[src/rtl/fetch_address_gen_pkg.sv]
// Shared types and constants for the fetch address generator and its metadata FIFO.
package fetch_address_gen_pkg;

  // Default limit on granted requests that have not yet returned data.
  localparam int FETCH_MAX_OUT = 2;

  // Per-request metadata that travels alongside a fetch and returns with its response.
  typedef struct packed {
    logic [1:0] pred;    // taken bits that steered the address after this fetch
    logic       ualign;  // first halfword of the fetched word is not part of the stream
  } fetch_meta;

  typedef enum logic [1:0] {
    FG_BOOT,
    FG_RUN,
    FG_HOLD
  } fgen_state;

  // A fetch that enters at bit1=1 never executes the lower halfword, so a
  // prediction that was taken only from that halfword must not redirect fetch.
  function automatic logic [1:0] pred_effective(input logic [1:0] pred_taken,
                                                input logic       ualign);
    return (ualign && (pred_taken == 2'b01)) ? 2'b00 : pred_taken;
  endfunction

endpackage

[src/rtl/fetch_address_gen_meta_fifo.sv]
// In-order FIFO holding one metadata entry per outstanding fetch request.
module fetch_meta_fifo
  import fetch_address_gen_pkg::*;
#(
  parameter int DEPTH = FETCH_MAX_OUT
) (
  input  logic      s_clk_i,
  input  logic      s_resetn_i,
  input  logic      push,
  input  fetch_meta push_data,
  input  logic      pop,
  output fetch_meta head,
  output logic      empty,
  output logic      full
);

  localparam int PW = (DEPTH > 1) ? $clog2(DEPTH) : 1;
  localparam int CW = $clog2(DEPTH + 1);
  localparam logic [PW-1:0] LAST = PW'(DEPTH - 1);

  fetch_meta     mem [DEPTH];
  logic [PW-1:0] wr_ptr;
  logic [PW-1:0] rd_ptr;
  logic [CW-1:0] count;
  logic          do_push;
  logic          do_pop;

  // A full FIFO may still accept a push when the head leaves in the same cycle.
  assign do_push = push & (~full | pop);
  assign do_pop  = pop & ~empty;
  assign empty   = (count == '0);
  assign full    = (count == CW'(DEPTH));
  assign head    = mem[rd_ptr];

  // Pointer and occupancy bookkeeping; wrap explicitly so any DEPTH works.
  always_ff @(posedge s_clk_i) begin
    // NOTE: state uses non-blocking (<=) so every register samples pre-edge values.
    if (!s_resetn_i) begin
      wr_ptr <= '0;
      rd_ptr <= '0;
      count  <= '0;
    end else begin
      if (do_push) wr_ptr <= (wr_ptr == LAST) ? '0 : wr_ptr + PW'(1);
      if (do_pop)  rd_ptr <= (rd_ptr == LAST) ? '0 : rd_ptr + PW'(1);
      case ({do_push, do_pop})
        2'b10:   count <= count + CW'(1);
        2'b01:   count <= count - CW'(1);
        default: count <= count;
      endcase
    end
  end

  // Entry storage; contents are only read when count says they are valid.
  always_ff @(posedge s_clk_i) begin
    // NOTE: storage array has no reset; the cleared pointers/count make stale entries unreachable.
    if (do_push) mem[wr_ptr] <= push_data;
  end

endmodule

[src/rtl/fetch_address_gen.sv]
// Fetch-stage next-address generator: holds the fetch PC, issues word requests,
// tracks outstanding fetches and tags each response with its metadata.
module fetch_address_gen
  import fetch_address_gen_pkg::*;
#(
  parameter int MAX_OUT = FETCH_MAX_OUT
) (
  input  logic        s_clk_i,
  input  logic        s_resetn_i,
  input  logic [31:0] s_boot_add_i,
  input  logic        s_redirect_i,
  input  logic [31:0] s_redirect_add_i,
  input  logic [1:0]  s_pred_taken_i,
  input  logic [31:0] s_pred_add_i,
  output logic [30:0] s_pred_fadd_o,
  input  logic        s_ibuf_full_i,
  output logic        s_fetch_req_o,
  output logic [31:0] s_fetch_add_o,
  input  logic        s_fetch_gnt_i,
  input  logic        s_fetch_rvalid_i,
  output logic [1:0]  s_rpred_o,
  output logic        s_rualign_o,
  output logic        s_rdiscard_o
);

  localparam int CW = $clog2(MAX_OUT + 1);
  localparam logic [CW-1:0] OUT_MAX = CW'(MAX_OUT);

  fgen_state     state_q, state_d;
  logic [31:1]   fa_q, fa_d;
  logic [CW-1:0] out_q, out_d;
  logic [CW-1:0] disc_q, disc_d;
  logic          ualign;
  logic          fire;
  logic          rv_eff;
  logic [1:0]    pred_eff;
  fetch_meta     head;
  logic          fifo_empty;
  logic          fifo_full;
  logic          unused_bits;

  // Halfword-aligned PC: bit1 alone tells whether the word is entered mid-way.
  assign ualign   = fa_q[1];
  assign pred_eff = pred_effective(s_pred_taken_i, ualign);

  // Request is suppressed during redirect, so a grant can only belong to a real request.
  assign fire   = s_fetch_req_o & s_fetch_gnt_i;
  // A response with nothing in flight is a leftover from before reset; ignore it.
  assign rv_eff = s_resetn_i & s_fetch_rvalid_i & (out_q != '0);

  // Bit0 of every address and the FIFO full flag carry no information here.
  assign unused_bits = ^{s_boot_add_i[0], s_redirect_add_i[0], s_pred_add_i[0], fifo_full};

  fetch_meta_fifo #(
    .DEPTH (MAX_OUT)
  ) u_meta_fifo (
    .s_clk_i    (s_clk_i),
    .s_resetn_i (s_resetn_i),
    .push       (fire),
    .push_data  ('{pred: pred_eff, ualign: ualign}),
    .pop        (rv_eff),
    .head       (head),
    .empty      (fifo_empty),
    .full       (fifo_full)
  );

  // Outstanding and discard counters; everything in flight at a redirect is old-stream.
  always_comb begin
    // NOTE: every always_comb output gets a default first so no path leaves it unassigned (no latch).
    out_d = out_q;
    case ({fire, rv_eff})
      2'b10:   out_d = out_q + CW'(1);
      2'b01:   out_d = out_q - CW'(1);
      default: out_d = out_q;
    endcase
    disc_d = disc_q;
    if (s_redirect_i) begin
      disc_d = out_d;
    end else if (rv_eff && (disc_q != '0)) begin
      disc_d = disc_q - CW'(1);
    end
  end

  // Next fetch address: redirect, then accepted prediction, then sequential word.
  always_comb begin
    fa_d = fa_q;
    if (s_redirect_i) begin
      fa_d = s_redirect_add_i[31:1];
    end else if (fire && (pred_eff != 2'b00)) begin
      fa_d = s_pred_add_i[31:1];
    end else if (fire) begin
      fa_d = {fa_q[31:2] + 30'd1, 1'b0};
    end
  end

  // Next state: stall when the in-flight window fills or the buffer is full.
  always_comb begin
    state_d = state_q;
    if (s_redirect_i) begin
      state_d = FG_RUN;
    end else begin
      case (state_q)
        FG_BOOT:        state_d = FG_RUN;
        FG_RUN, FG_HOLD: state_d = ((out_d == OUT_MAX) || s_ibuf_full_i) ? FG_HOLD : FG_RUN;
        default:        state_d = FG_BOOT;
      endcase
    end
  end

  // Outputs: request qualification, word address and response metadata.
  always_comb begin
    s_fetch_req_o = s_resetn_i & (state_q == FG_RUN) & ~s_redirect_i &
                    (out_q < OUT_MAX) & ~s_ibuf_full_i;
    s_fetch_add_o = {fa_q[31:2], 2'b00};
    s_pred_fadd_o = fa_q;
    s_rpred_o     = rv_eff ? head.pred : 2'b00;
    s_rualign_o   = rv_eff & head.ualign;
    s_rdiscard_o  = rv_eff & (disc_q != '0);
  end

  // State register.
  always_ff @(posedge s_clk_i) begin
    if (!s_resetn_i) state_q <= FG_BOOT;
    else             state_q <= state_d;
  end

  // Fetch address and counter registers; reset drops all in-flight tracking.
  always_ff @(posedge s_clk_i) begin
    if (!s_resetn_i) begin
      fa_q   <= s_boot_add_i[31:1];
      out_q  <= '0;
      disc_q <= '0;
    end else begin
      fa_q   <= fa_d;
      out_q  <= out_d;
      disc_q <= disc_d;
    end
  end

  // Counters can never leave their legal range; FIFO occupancy tracks out_q.
  always_ff @(posedge s_clk_i) begin
    if (s_resetn_i) begin
      assert (out_q <= OUT_MAX);
      assert (disc_q <= out_q);
      assert (fifo_empty == (out_q == '0));
    end
  end

endmodule

[config.mk]
export PLATFORM = ihp-sg13g2
export DESIGN_NAME = fetch_address_gen
export DESIGN_NICKNAME = d
export VERILOG_FILES = /design/src/rtl/fetch_address_gen_pkg.sv /design/src/rtl/fetch_address_gen_meta_fifo.sv /design/src/rtl/fetch_address_gen.sv
export SDC_FILE = /design/constraint.sdc
export NUM_CORES = 1
export LEC_CHECK = 0
export BUFFER_PORTS_ARGS = -buffer_cell sg13g2_buf_2
export CAP_MARGIN = 10
export CELL_PAD_IN_SITES_DETAIL_PLACEMENT = 1
export CELL_PAD_IN_SITES_GLOBAL_PLACEMENT = 1
export CORE_ASPECT_RATIO = 1.1
export CORE_UTILIZATION = 35
export CTS_BUF_LIST = sg13g2_buf_4 sg13g2_buf_8
export CTS_CLUSTER_DIAMETER = 80
export DETAILED_ROUTE_END_ITERATION = 7
export PLACE_DENSITY_LB_ADDON = 0.2
export SYNTH_ARGS = -nofsm -noshare
export SYNTH_HDL_FRONTEND = slang
export SYNTH_SLANG_ARGS = --single-unit
[constraint.sdc]
create_clock -name s_clk_i -period 2.3 [get_ports s_clk_i]
set_clock_uncertainty 0.05 [all_clocks]
set_input_delay 0.46 -clock s_clk_i [delete_from_list [all_inputs] [get_ports s_clk_i]]
set_output_delay 0.46 -clock s_clk_i [all_outputs]
set_load 0.02 [all_outputs]
After elaboration in Yosys (flattened, before gate mapping) --
Memories as Yosys holds them, arrays and structs flattened. A register that Yosys moved wholly into a read port is not among the register bits. Cells that the tools add are included.
Operators by class: add/sub/neg operators 8, $lt $le $gt $ge 1, equal/unequal tests 10, muxes and demuxes 19, bitwise gates (word level) 17, reduce and logical (&&, ||, !) cells 13
Operators with widths (count):
- two-way mux 31 bit | 4
- adder 30 x 1 -> 30 bit (second input constant) | 1
- one-hot mux 2 bit (2 select lines) | 3
- AND 1 bit | 11
- == test 2 bit (second input constant) | 5
- two-way mux 2 bit | 5
- nonzero test 2 bit | 5
- == test 2 x 1 -> 1 bit (second input constant) | 4
- two-way mux 1 bit | 7
- subtractor 2 x 1 -> 2 bit (second input constant) | 3
- inverter 1 bit | 5
- adder 2 x 1 -> 2 bit (second input constant) | 2
- logical NOT 2 bit | 2
- != test 4 x 1 -> 1 bit (second input constant) | 1
- OR reduction 2 bit | 2
- logical AND 1 bit | 3
- adder 1 bit (second input constant) | 2
- < comparator 2 bit (second input constant) | 1
- logical OR 1 bit | 1
- bitwise OR 1 bit | 1
Word-level totals: register bits 41, memory bits (writable) 6, output and inout port bits 68, memories 1
Memories:
- u_meta_fifo.mem | depth 2, bits a word 3, rd ports 1, clocked after memory_dff 1, write ports 1, line fetch_address_gen_meta_fifo.sv:21 | fetch_meta mem [DEPTH];

Logic depth before layout (Yosys ltp) --
Gate-level depths: netlist (run 1).
depth after elaboration 13, depth in mapped cells 10, mapped depth without buffers 6

By module --
From an unflattened synthesis (run 1), not the netlist that was laid out.
Second synthesis, totals: cell total of the unflattened synthesis 520, area, all modules 6931.8 µm²
Modules (own cells, without submodules):
- fetch_address_gen | instances 1, cells an instance 471, area each 5955.6 µm², sequential area each 1812.6 µm²
- fetch_meta_fifo | instances 1, cells an instance 49, area each 976.1 µm², sequential area each 538.9 µm²

Worst setup path before layout (run 1) --
Ideal clock, no wire load.
path kind input to register, start input s_redirect_i, end register fa_q (netlist bit s_pred_fadd_o[25]), library setup time 138 ps, arrival time 1363 ps, required time 2112 ps, path slack 749 ps, stages 9, cell sequence buf_2 -> nand2b_1 -> buf_2 -> a21oi_1 -> and2_1 -> buf_2 -> buf_2 -> a21oi_1 -> a221oi_1
Between the ends: cells in the longest elaborated chain, start to end 9, elaborated cells between the ends (all ways) 10, those cells by class eq/ne (1); mux (3); bitwise (5); reduce/logical (1)
RTL lines:
- start, declared | line fetch_address_gen.sv:11 | input logic s_redirect_i,
- inverter 1 bit | line fetch_address_gen.sv:112 | s_fetch_req_o = s_resetn_i & (state_q == FG_RUN) & ~s_redirect_i &
- AND 1 bit (2 in series) | line fetch_address_gen.sv:112
- AND 1 bit | line fetch_address_gen.sv:113 | (out_q < OUT_MAX) & ~s_ibuf_full_i;
- AND 1 bit | line fetch_address_gen.sv:47 | assign fire = s_fetch_req_o & s_fetch_gnt_i;
- logical AND 1 bit | line fetch_address_gen.sv:89 | end else if (fire && (pred_eff != 2'b00)) begin
- two-way mux 31 bit | line fetch_address_gen.sv:89
- two-way mux 31 bit | line fetch_address_gen.sv:87 | if (s_redirect_i) begin
- two-way mux 31 bit | line fetch_address_gen.sv:129 | if (!s_resetn_i) begin
- end signal, assigned | line fetch_address_gen.sv:130 | fa_q <= s_boot_add_i[31:1];
- end, declared | line fetch_address_gen.sv:30 | logic [31:1] fa_q, fa_d;
Several ways; a longest one is shown, not always the timed one. A chain may end at the register's enable or synchronous reset.

Final worst setup path (run 1) --
start register fa_q (netlist bit s_pred_fadd_o[8]), end register fa_q (netlist bit s_pred_fadd_o[30])
Between the ends: cells in the longest elaborated chain, start to end 5
RTL lines:
- adder 30 x 1 -> 30 bit | line fetch_address_gen.sv:92 | fa_d = {fa_q[31:2] + 30'd1, 1'b0};
- two-way mux 31 bit | line fetch_address_gen.sv:91 | end else if (fire) begin
- two-way mux 31 bit | line fetch_address_gen.sv:89
- two-way mux 31 bit | line fetch_address_gen.sv:87
- two-way mux 31 bit | line fetch_address_gen.sv:129
Every way passes these cells. The select of a mux whose other input is x is not followed.

==> summary.txt, run 1 <==
Crit Path Category: flop to flop
Max Fclk: 543 MHz
P_sw: 0.599 mW
Reg2reg path depth: 6
Sink Count: 48
DR iter-0 viols: 241
Power Density: 273 nW/µm²
Hold Path Class: flop to flop
Gpl congestion: 0.550
Top cells by area, synth: dfrbpq_1 (35%), o21ai_1 (7.9%), buf_1 (6.5%)
Slew @ Worst Pin: 0.447 ns
Starting density of the core: 35.6%
Placed Area: 8330 µm²
Max-cap violation count: 0
PostCTS Resize Cnt: 0
Synth area leader: dfrbpq_1
Clk buf depth: 2
XOR/XNOR share of the synthesized area: 4.09%
Core area: 19000 µm²
Tapcell count: 0
Clk Latency, worst-skew pair: 0.18 ns
Clock slew at reported path FFs: 0.03 ns
Simple-Gate Fraction of Synth Area: 23.5%
Worst Path Required: 2.31 ns
# diodes: 0
Min cycle time layout: 1.84 ns
Final Slew Violations: 0
Max-slew headroom: 82.2%
Seq/Total Area, Yosys: 34.9%
Drt total wl: 21600 µm
Die H: 181 µm
Final nets: 807
GRT Util Overall: 9.56%
Main combinational cell family by area after synthesis: compound AO/OA/AOI/OAI gates
Total CTS buffers: 9
HP Start: u_meta_fifo.mem[1][2]$_DFFE_PP_
Period utilization: 80.1%
Final setup TNS: 0 ns
Detailed-route via count: 4077
Switching part of the total power: 25.7%
Maximum vdd drop: 9.80 mV
Seq pwr share: 55.9%
Hold_ws: 0.252 ns
DR WL/cell: 30.8 µm
Post-layout util: 45.1%
Grt total ovfl: 0
Global-route wire length before repair: 32200 µm
Hold path cells: 2
Yosys cell types: 31
Post-Syn Instances: 510
DRT Pass-1 Iters: 4
Row cnt: 38
Internal power: 1.73 mW
Compound-Gate Fraction of Synth Area: 23.8%
CTS tree: built
Finished Cell Area: 8540 µm²
Standby leakage power: 623 nW
Clock Power Share: 21.9%
Yosys warns: 1
Logic pwr share: 22.2%
Htree depth: 3
Status: complete, no violations
Final setup violating endpoints: 0
IO buf count: 166
R2R Path End: s_pred_fadd_o[30]$_DFFE_PP_
Hpwl dp: 18200 µm
DRT antenna net count: 0
R2R Setup Slk: 0.46 ns
Arrival @ worst endpoint: 1.85 ns
Drt drc: 0
Mux share of post-synthesis cell area: 2.96%
RSZ-0062 raised after global routing: no
DR vias/cell: 5.82
Power consumption: 2.33 mW
Worst r2r src: s_pred_fadd_o[8]$_DFFE_PP_
Antenna violations before repair: 0
Max-fanout violation count: 0
Hold buffers post-CTS: 0
Largest net degree at the start of global routing: 9
Post-synthesis register bit count: 48
Die area: 30200 µm²
Avg Cell Area, Syn: 13.2 µm²
Synth top area share: 34.9%
Critical-path maximum fanout: 8
Vias in the first global route: 4357
Area Overhead vs Synth: 26.7%
Crit path launch type: flop
Die W: 167 µm
IO Pins: 172
Finished Layout Cells: 701
Post-Place Worst Slack: 0.329 ns
Hold Path End: u_meta_fifo.mem[1][2]$_DFFE_PP_
Layout cell share with drive strength beyond 1: 25.4%
Syn Std Cell Area: 6740 µm²
Final Hold Fails: 0
CTS root buffer: buf_8
Placed cell count: 692
Setup Buffers After CTS: 0
Crit. End Element: flop
Worst setup margin: 0.458 ns
[flip-flops by register name, indices dropped and copies added, names as in the netlist, named ones only]
| register | flops |
|---|---|
| u_meta_fifo.wr_ptr | 1 |
| disc_q | 2 |
| state_q | 2 |
| s_pred_fadd_o | 31 |
| u_meta_fifo.mem | 6 |
| out_q | 2 |
| u_meta_fifo.rd_ptr | 1 |
| u_meta_fifo.count | 2 |
[how the worst max path moves through the flow]
stage | start | to | slack, ns
final | s_pred_fadd_o[8]$_DFFE_PP_ | s_pred_fadd_o[30]$_DFFE_PP_ | 0.46
after global placement | s_resetn_i | s_pred_fadd_o[3]$_DFFE_PP_ | 0.36
after floorplan | s_redirect_i | s_pred_fadd_o[25]$_DFFE_PP_ | 0.75
after CTS | s_pred_fadd_o[11]$_DFFE_PP_ | s_pred_fadd_o[30]$_DFFE_PP_ | 0.50
after detailed placement | s_resetn_i | s_pred_fadd_o[5]$_DFFE_PP_ | 0.33
after global routing | s_pred_fadd_o[11]$_DFFE_PP_ | s_pred_fadd_o[30]$_DFFE_PP_ | 0.28
[power by group through the flow]
stage	sequential, mW	combinational [mW]	clock (mW)
after floorplan	1.32	0.290	0
after global placement	1.31	0.510	0
after detailed placement	1.31	0.520	0
after CTS	1.30	0.523	0.523
after global routing	1.32	0.567	0.555
final	1.30	0.518	0.511
[synthesized netlist by cell type (all sizes together)]
cell type and number:
buf 70, o21ai 59, dfrbpq 48, a21oi 41, nand2 36, inv 31
nor2 27, a221oi 25, a22oi 19, and2 16, xnor2 16, nand3 15
nor3 15, nor2b 14, nand2b 12, nand4 12, mux2 11, a21o 10
and3 8, nor4 6, or2 6, and4 5, xor2 3, or3 2
nand3b 1, tiehi 1, tielo 1
[area by class of cell]
cell class                      count  area, µm²
Sequential cell                    48       2350
Timing Repair Buffer              204       1790
Clock buffer                        9        212
Tie cell                           50        363
Fill cell                        1434      10400
Multi-Input combinational cell    359       3660
Inverter                           31        169
[kinds of logic after synthesis]
| family | after synthesis |
|---|---|
| and+or+nand+nor | 175 |
| AOI/OAI and AO/OA | 154 |
| DFF | 48 |
| buffers and inverters | 101 |
| muxes | 11 |
| xor gates and xnor gates | 19 |
| other | 2 |
[cells in the final DEF (no fill, tap or decap), types with 3 or more instances in the layout]
cell type | netlist | routed
mux2_1 | 11 | 11
a21o_1 | 10 | 10
nand4_1 | 12 | 12
buf_8 | 1 | 9
nor4_1 | 5 | 5
xor2_1 | 3 | 3
buf_2 | 8 | 168
and2_1 | 16 | 16
a22oi_1 | 19 | 19
nand2b_1 | 12 | 12
o21ai_1 | 59 | 59
buf_1 | 60 | 36
and3_1 | 8 | 8
xnor2_1 | 16 | 16
tiehi | 1 | 48
nand3_1 | 15 | 15
inv_1 | 31 | 31
nor3_1 | 15 | 15
nor2_1 | 27 | 27
dfrbpq_1 | 48 | 48
or2_1 | 6 | 6
nor2b_1 | 14 | 14
and4_1 | 5 | 5
nand2_1 | 36 | 36
a221oi_1 | 25 | 25
a21oi_1 | 41 | 41
[worst max-delay path: stages, from the launching register on]
cell,delay (ns)
dfrbpq_1,0.27
nand3_1,0.26
nor4_2,0.42
nand4_1,0.29
or3_1,0.19
a221oi_1,0.14
a21o_1,0.10
[layer usage]
layer	share of wire (%)	wire length (µm)	vias to the layer above	track usage (%)
Metal3	43	9370	67	14.6
Metal2	54	11800	1862	24.8
Metal1	-	-	2146	-
Metal5	0.014	3	-	0
Metal4	2.2	466	2	0
Power figures use the tool's default switching activity.
==> inputs of run 2 (changes only) <==
ABC_AREA = 1   (was not set)
clock period = 1.9 ns   (was 2.3 ns; I/O delays follow)
==> run 2 against run 1 <==
Against the previous run:
- the flow now finishes with violations (negative setup slack)
- non-clock buffer count is 51 higher
- synthesized cell count decreased by 5.9%
- critical path depth increased by 13
- largest power group unchanged
==> summary.txt, run 2 <==
Status: finished, violations left
Failing checks: negative setup slack
Largest net degree at the start of global routing: 9
Seq/Total Area, Yosys: 38.0%
Buf/Inv on CP: 3
Standby leakage power: 506 nW
Metal3 wire len: 8140 µm
IO Pins: 172
DRT antenna net count: 0
Commonest non-fill, non-tap cell in the layout: buf_2
Drt drc: 0
Crit Path Category: flop to flop
GRT Util Overall: 9.05%
Critical Path Sink: s_pred_fadd_o[28]$_DFFE_PP_
Reg2reg path depth: 19
Die W: 162 µm
Htree depth: 3
DRT Pass-1 Iters: 4
Worst r2r src: s_pred_fadd_o[1]$_DFFE_PP_
Hold Path Class: flop to flop
Syn Std Cell Area: 6180 µm²
Slew @ Worst Pin: 0.250 ns
Crit path launch type: flop
CP max stage delay: 0.20 ns
Period utilization: 122%
DRT Metal2 WL: 10400 µm
Yosys warns: 1
R2R Setup Slk: -0.41 ns
Clk buf depth: 2
Top cells by area, synth: dfrbpq_1 (38%), o21ai_1 (10%), a21oi_1 (8.7%)
Maximum vdd drop: 4.06 mV
Avg Cell Area, Syn: 12.9 µm²
Final Slew Violations: 0
Prevailing post-synth register cell: dfrbpq_1
Layout cell share with drive strength beyond 1: 29.5%
Final setup violating endpoints: 14
Critical-path maximum fanout: 6
Detailed-route via count: 3933
CP delay by family, top: simple AND/OR/NAND/NOR gates
DR iter-0 viols: 186
Post-layout util: 49.6%
Largest register FFs: 31
RSZ-0062 raised after global routing: yes
Grt total ovfl: 0
Vias in the first global route: 4261
Post-Place Worst Slack: -0.352 ns
Area Overhead vs Synth: 37.8%
Post-synthesis register bit count: 48
CP startpoint: s_pred_fadd_o[1]$_DFFE_PP_
DR WL/cell: 25.6 µm
CTS root buffer: buf_4
Final nets: 842
CP Cell Sequence: nand2_2 -> nor3_2 -> nand4_1 -> buf_4 -> nor3_2 -> nand4_1 -> nor3_2 -> buf_1 -> nand4_1 -> nor3_2 -> nand4_1 -> nor3_2 -> buf_8 -> nand2_2 -> o21ai_1 -> nand2_1 -> nand2_2 -> nand2b_2 -> a21oi_2
Final setup TNS: -3.99 ns
Worst Path Required: 1.97 ns
Most frequent cell after synthesis: o21ai_1
Register area: 2360 µm²
IO buf count: 166
CTS tree: built
Max-slew headroom: 90.0%
Starting density of the core: 36.0%
Die H: 174 µm
Fill cells: 1331
Synth area leader: dfrbpq_1
CP dominant cell by count: nor3_2
Synth top area share: 38.0%
Antenna violations before repair: 0
Yosys cell types: 30
Worst setup margin: -0.413 ns
WL Metal4: 420 µm
Power Density: 307 nW/µm²
CP max stage cell: dfrbpq_2
Clk Latency, worst-skew pair: 0.24 ns
Synth top cells by count: o21ai_1 (68), a21oi_1 (59), inv_1 (59)
Max-cap violation count: 0
Min cycle time layout: 2.31 ns
Post-Syn Instances: 480
Gpl congestion: 0.565
R2R Path End: s_pred_fadd_o[28]$_DFFE_PP_
CP Depth: 19
Die area: 28200 µm²
Most frequent cells in the layout: buf_2 (172), buf_1 (77), o21ai_1 (68)
# diodes: 0
DR vias/cell: 5.29
Total CTS buffers: 9
Final Hold Fails: 0
Tapcell count: 0
Global-route wire length before repair: 29300 µm
Area of the multi-input gates: 3030 µm²
Max Fclk: 432 MHz
Core area: 17200 µm²
Hpwl dp: 15700 µm
Crit. End Element: flop
Arrival @ worst endpoint: 2.38 ns
Row cnt: 36
Sink Count: 48
Max-fanout violation count: 0
Drt total wl: 19000 µm
Clock slew at reported path FFs: 0.05 ns
[run 2: where the power goes]
group | total (mW) | internal (mW) | switching, mW
combinational | 0.642 | 0.269 | 0.372
sequential | 1.54 | 1.48 | 0.0634
clock | 0.432 | 0.186 | 0.246
total | 2.62 | 1.93 | 0.681
[run 2: how the worst min path moves through the flow]
stage                                    startpoint                               to  slack, ns  depth (start not counted)
floorplan           u_meta_fifo.rd_ptr$_SDFFE_PN0P_                             flop       0.21                          1
CTS                 u_meta_fifo.rd_ptr$_SDFFE_PN0P_                             flop       0.25                          1
finish              u_meta_fifo.rd_ptr$_SDFFE_PN0P_  u_meta_fifo.rd_ptr$_SDFFE_PN0P_       0.24                          1
detailed placement  u_meta_fifo.rd_ptr$_SDFFE_PN0P_                             flop       0.23                          1
global placement    u_meta_fifo.rd_ptr$_SDFFE_PN0P_  u_meta_fifo.rd_ptr$_SDFFE_PN0P_       0.23                          1
global route                        s_pred_add_i[1]       s_pred_fadd_o[0]$_DFFE_PP_       0.25                          3
[run 2: timing repair]
action	CTS	global route
gates resized for setup	6	9
hold buffers	0	0
setup endpoints to repair	12	21
pin swaps	5	4
setup buffers	28	6
hold endpoints to repair	0	0
[run 2: layout make-up]
class,count,area share [%]
Inverter,62,4.22
Clock buffer,9,1.53
Clock inverter,7,0.447
Multi-Input combinational cell,312,35.5
Timing Repair Buffer,255,26.3
Sequential cell,48,27.7
Tie cell,50,4.26
[run 2: per-layer routing]
metal	up-vias	share of wire (%)	track usage, %
Metal1	2113	-	-
Metal4	0	2.2	0.365
Metal3	49	43	13.3
Metal2	1771	55	23.7
Metal5	-	0	0
[run 2: cells by family (layout without fill, tap and decap cells)]
family | after synthesis | count (layout) | synth area share [%]
AO/OA/AOI/OAI | 161 | 161 | 25.8
XOR/XNOR | 11 | 11 | 2.58
buffers and inverters | 118 | 333 | 13.5
flip-flops | 48 | 48 | 38.0
multiplexers | 1 | 1 | 0.293
other | 2 | 50 | 0.235
AND/OR/NAND/NOR | 139 | 139 | 19.6
[run 2: through the flow]
step | std cells | area [µm²] | total power, mW | hold WS [ns]
finish | 743 | 8520 | 2.62 | 0.241
global route | 743 | 8520 | 2.75 | 0.251
CTS | 752 | 8550 | 2.64 | 0.247
detailed placement | 709 | 8140 | 2.19 | 0.231
global placement | 709 | 8140 | 2.17 | 0.225
floorplan | 528 | 6570 | 1.92 | 0.213
==> inputs of run 3 (changes only) <==
ABC_AREA = not set   (was 1)
==> run 3 against run 2 <==
Against the previous run:
- the flow now finishes without violations
- sequential power is essentially flat
- routed wire length grew 15%
- highest routed layer unchanged
- clock power grew 45%
- largest cell class unchanged
==> summary.txt, run 3 (synthesis results as in run 1) <==
Clk buf depth: 2
Commonest non-fill, non-tap cell in the layout: buf_2
Final setup violating endpoints: 0
Tapcell count: 0
Power Density: 327 nW/µm²
Gpl congestion: 0.545
Crit path launch type: flop
Antenna violations before repair: 0
Largest register FFs: 31
Sink Count: 48
Final Slew Violations: 0
Drt total wl: 21900 µm
Hold Path Class: flop to flop
Htree depth: 3
DR vias/cell: 5.74
Metal3 wire len: 9690 µm
CP max stage delay: 0.39 ns
Final nets: 827
Clock slew at reported path FFs: 0.03 ns
Final setup TNS: 0 ns
CTS tree: built
Global-route wire length before repair: 32600 µm
Slew @ Worst Pin: 0.409 ns
RSZ-0062 raised after global routing: no
Setup Buffers After CTS: 0
HP Start: u_meta_fifo.mem[1][2]$_DFFE_PP_
CP max stage cell: nor4_1
Vias in the first global route: 4370
Period utilization: 89.7%
Max-slew headroom: 83.7%
PostCTS Resize Cnt: 0
DRT Pass-1 Iters: 4
IO Pins: 172
Hold path cells: 2
Maximum vdd drop: 5.12 mV
Hold buffers post-CTS: 0
Drt drc: 0
# diodes: 0
Starting density of the core: 35.6%
Worst r2r src: s_pred_fadd_o[3]$_DFFE_PP_
Most frequent cells in the layout: buf_2 (169), o21ai_1 (59), buf_1 (54)
Fill cells: 1458
Core area: 19000 µm²
Die W: 167 µm
DR WL/cell: 30.3 µm
CP dominant cell by count: nand2_1
Max-cap violation count: 0
R2R Setup Slk: 0.20 ns
Area Overhead vs Synth: 29.0%
Crit. End Element: flop
Detailed-route via count: 4137
Post-layout util: 45.9%
IO buf count: 166
Final Hold Fails: 0
CP delay by family, top: simple AND/OR/NAND/NOR gates
Crit Path Category: flop to flop
Grt total ovfl: 0
CP Cell Sequence: and4_1 -> nand2_1 -> nor4_1 -> nor2b_1 -> nand2_1 -> a221oi_1
Finished Layout Cells: 721
WL Metal4: 432 µm
Largest net degree at the start of global routing: 9
Die H: 181 µm
Total CTS buffers: 9
Power consumption: 2.84 mW
Row cnt: 38
Post-Place Worst Slack: 0.134 ns
Max Fclk: 587 MHz
Layout cell share with drive strength beyond 1: 25.0%
R2R Path End: s_pred_fadd_o[23]$_DFFE_PP_
Placed cell count: 712
CTS root buffer: buf_8
Status: complete, no violations
Critical-path maximum fanout: 7
Hpwl dp: 18400 µm
Arrival @ worst endpoint: 1.69 ns
Worst Path Required: 1.88 ns
GRT Util Overall: 9.57%
Buf/Inv on CP: 0
Min cycle time layout: 1.70 ns
Die area: 30200 µm²
Worst setup margin: 0.195 ns
DRT Metal2 WL: 11700 µm
DRT antenna net count: 0
Standby leakage power: 608 nW
Reg2reg path depth: 6
Clk Latency, worst-skew pair: 0.18 ns
Hold Path End: u_meta_fifo.mem[1][2]$_DFFE_PP_
Max-fanout violation count: 0
DR iter-0 viols: 251
==> run 3: changes by cell type in the layout (fill, tap and decap cells not counted), moves of 9 or more <==
cell / before / now
a221oi_1: 16 / 25
nor3_1: 3 / 15
inv_1: 63 / 31
nor2b_1: 3 / 14
mux2_1: 1 / 11
buf_4: 11 / 1
a21oi_1: 58 / 41
buf_1: 77 / 54
and2_1: 0 / 16
o21ai_1: 68 / 59
nand2b_1: 25 / 12
==> run 3: routing by layer <==
layer / share of wire (%) / vias up / GRT usage, %
Metal1: - / 2190 / -
Metal2: 54 / 1897 / 24.4
Metal3: 44 / 50 / 15.0
Metal4: 2.0 / 0 / 0.0150
Metal5: 0 / - / 0
==> run 3: cell type report <==
type / count / area, µm² / share of cell area [%]
flip-flops and latches: 48 / 2350 / 27.0
multi-input cells: 359 / 3660 / 42.1
repair buffers: 224 / 1940 / 22.3
clock buffers: 9 / 212 / 2.44
inverters: 31 / 169 / 1.94
tie cells: 50 / 363 / 4.17
==> run 3: how the worst max path moves through the flow <==
stage                                            from                     endpoint  slack [ns]  cells past startpoint
final                      s_pred_fadd_o[3]$_DFFE_PP_  s_pred_fadd_o[23]$_DFFE_PP_        0.20                      6
after global routing      s_pred_fadd_o[10]$_DFFE_PP_  s_pred_fadd_o[23]$_DFFE_PP_        0.01                      6
after CTS                 s_pred_fadd_o[13]$_DFFE_PP_  s_pred_fadd_o[23]$_DFFE_PP_        0.18                      6
after detailed placement                s_ibuf_full_i  s_pred_fadd_o[11]$_DFFE_PP_        0.13                      8
after global placement                  s_ibuf_full_i  s_pred_fadd_o[18]$_DFFE_PP_        0.18                      8
after floorplan            s_pred_fadd_o[1]$_DFFE_PP_  s_pred_fadd_o[30]$_DFFE_PP_        0.41                      8
==> run 3: worst min-delay path, cell delays in order, from the launching register on <==
cell and delay (ns):
dfrbpq_1 0.18, nand2_1 0.04, o21ai_1 0.04
==> run 3: where the power goes <==
| part | switching [mW] | internal, mW |
|---|---|---|
| clock | 0.278 | 0.349 |
| sequential | 0.0844 | 1.48 |
| combinational | 0.374 | 0.274 |
==> run 3: through the flow <==
step,hold WS [ns],area [µm²]
floorplan,0.213,7090
global placement,0.224,8490
detailed placement,0.239,8490
CTS,0.249,8700
global route,0.270,8700
finish,0.244,8700
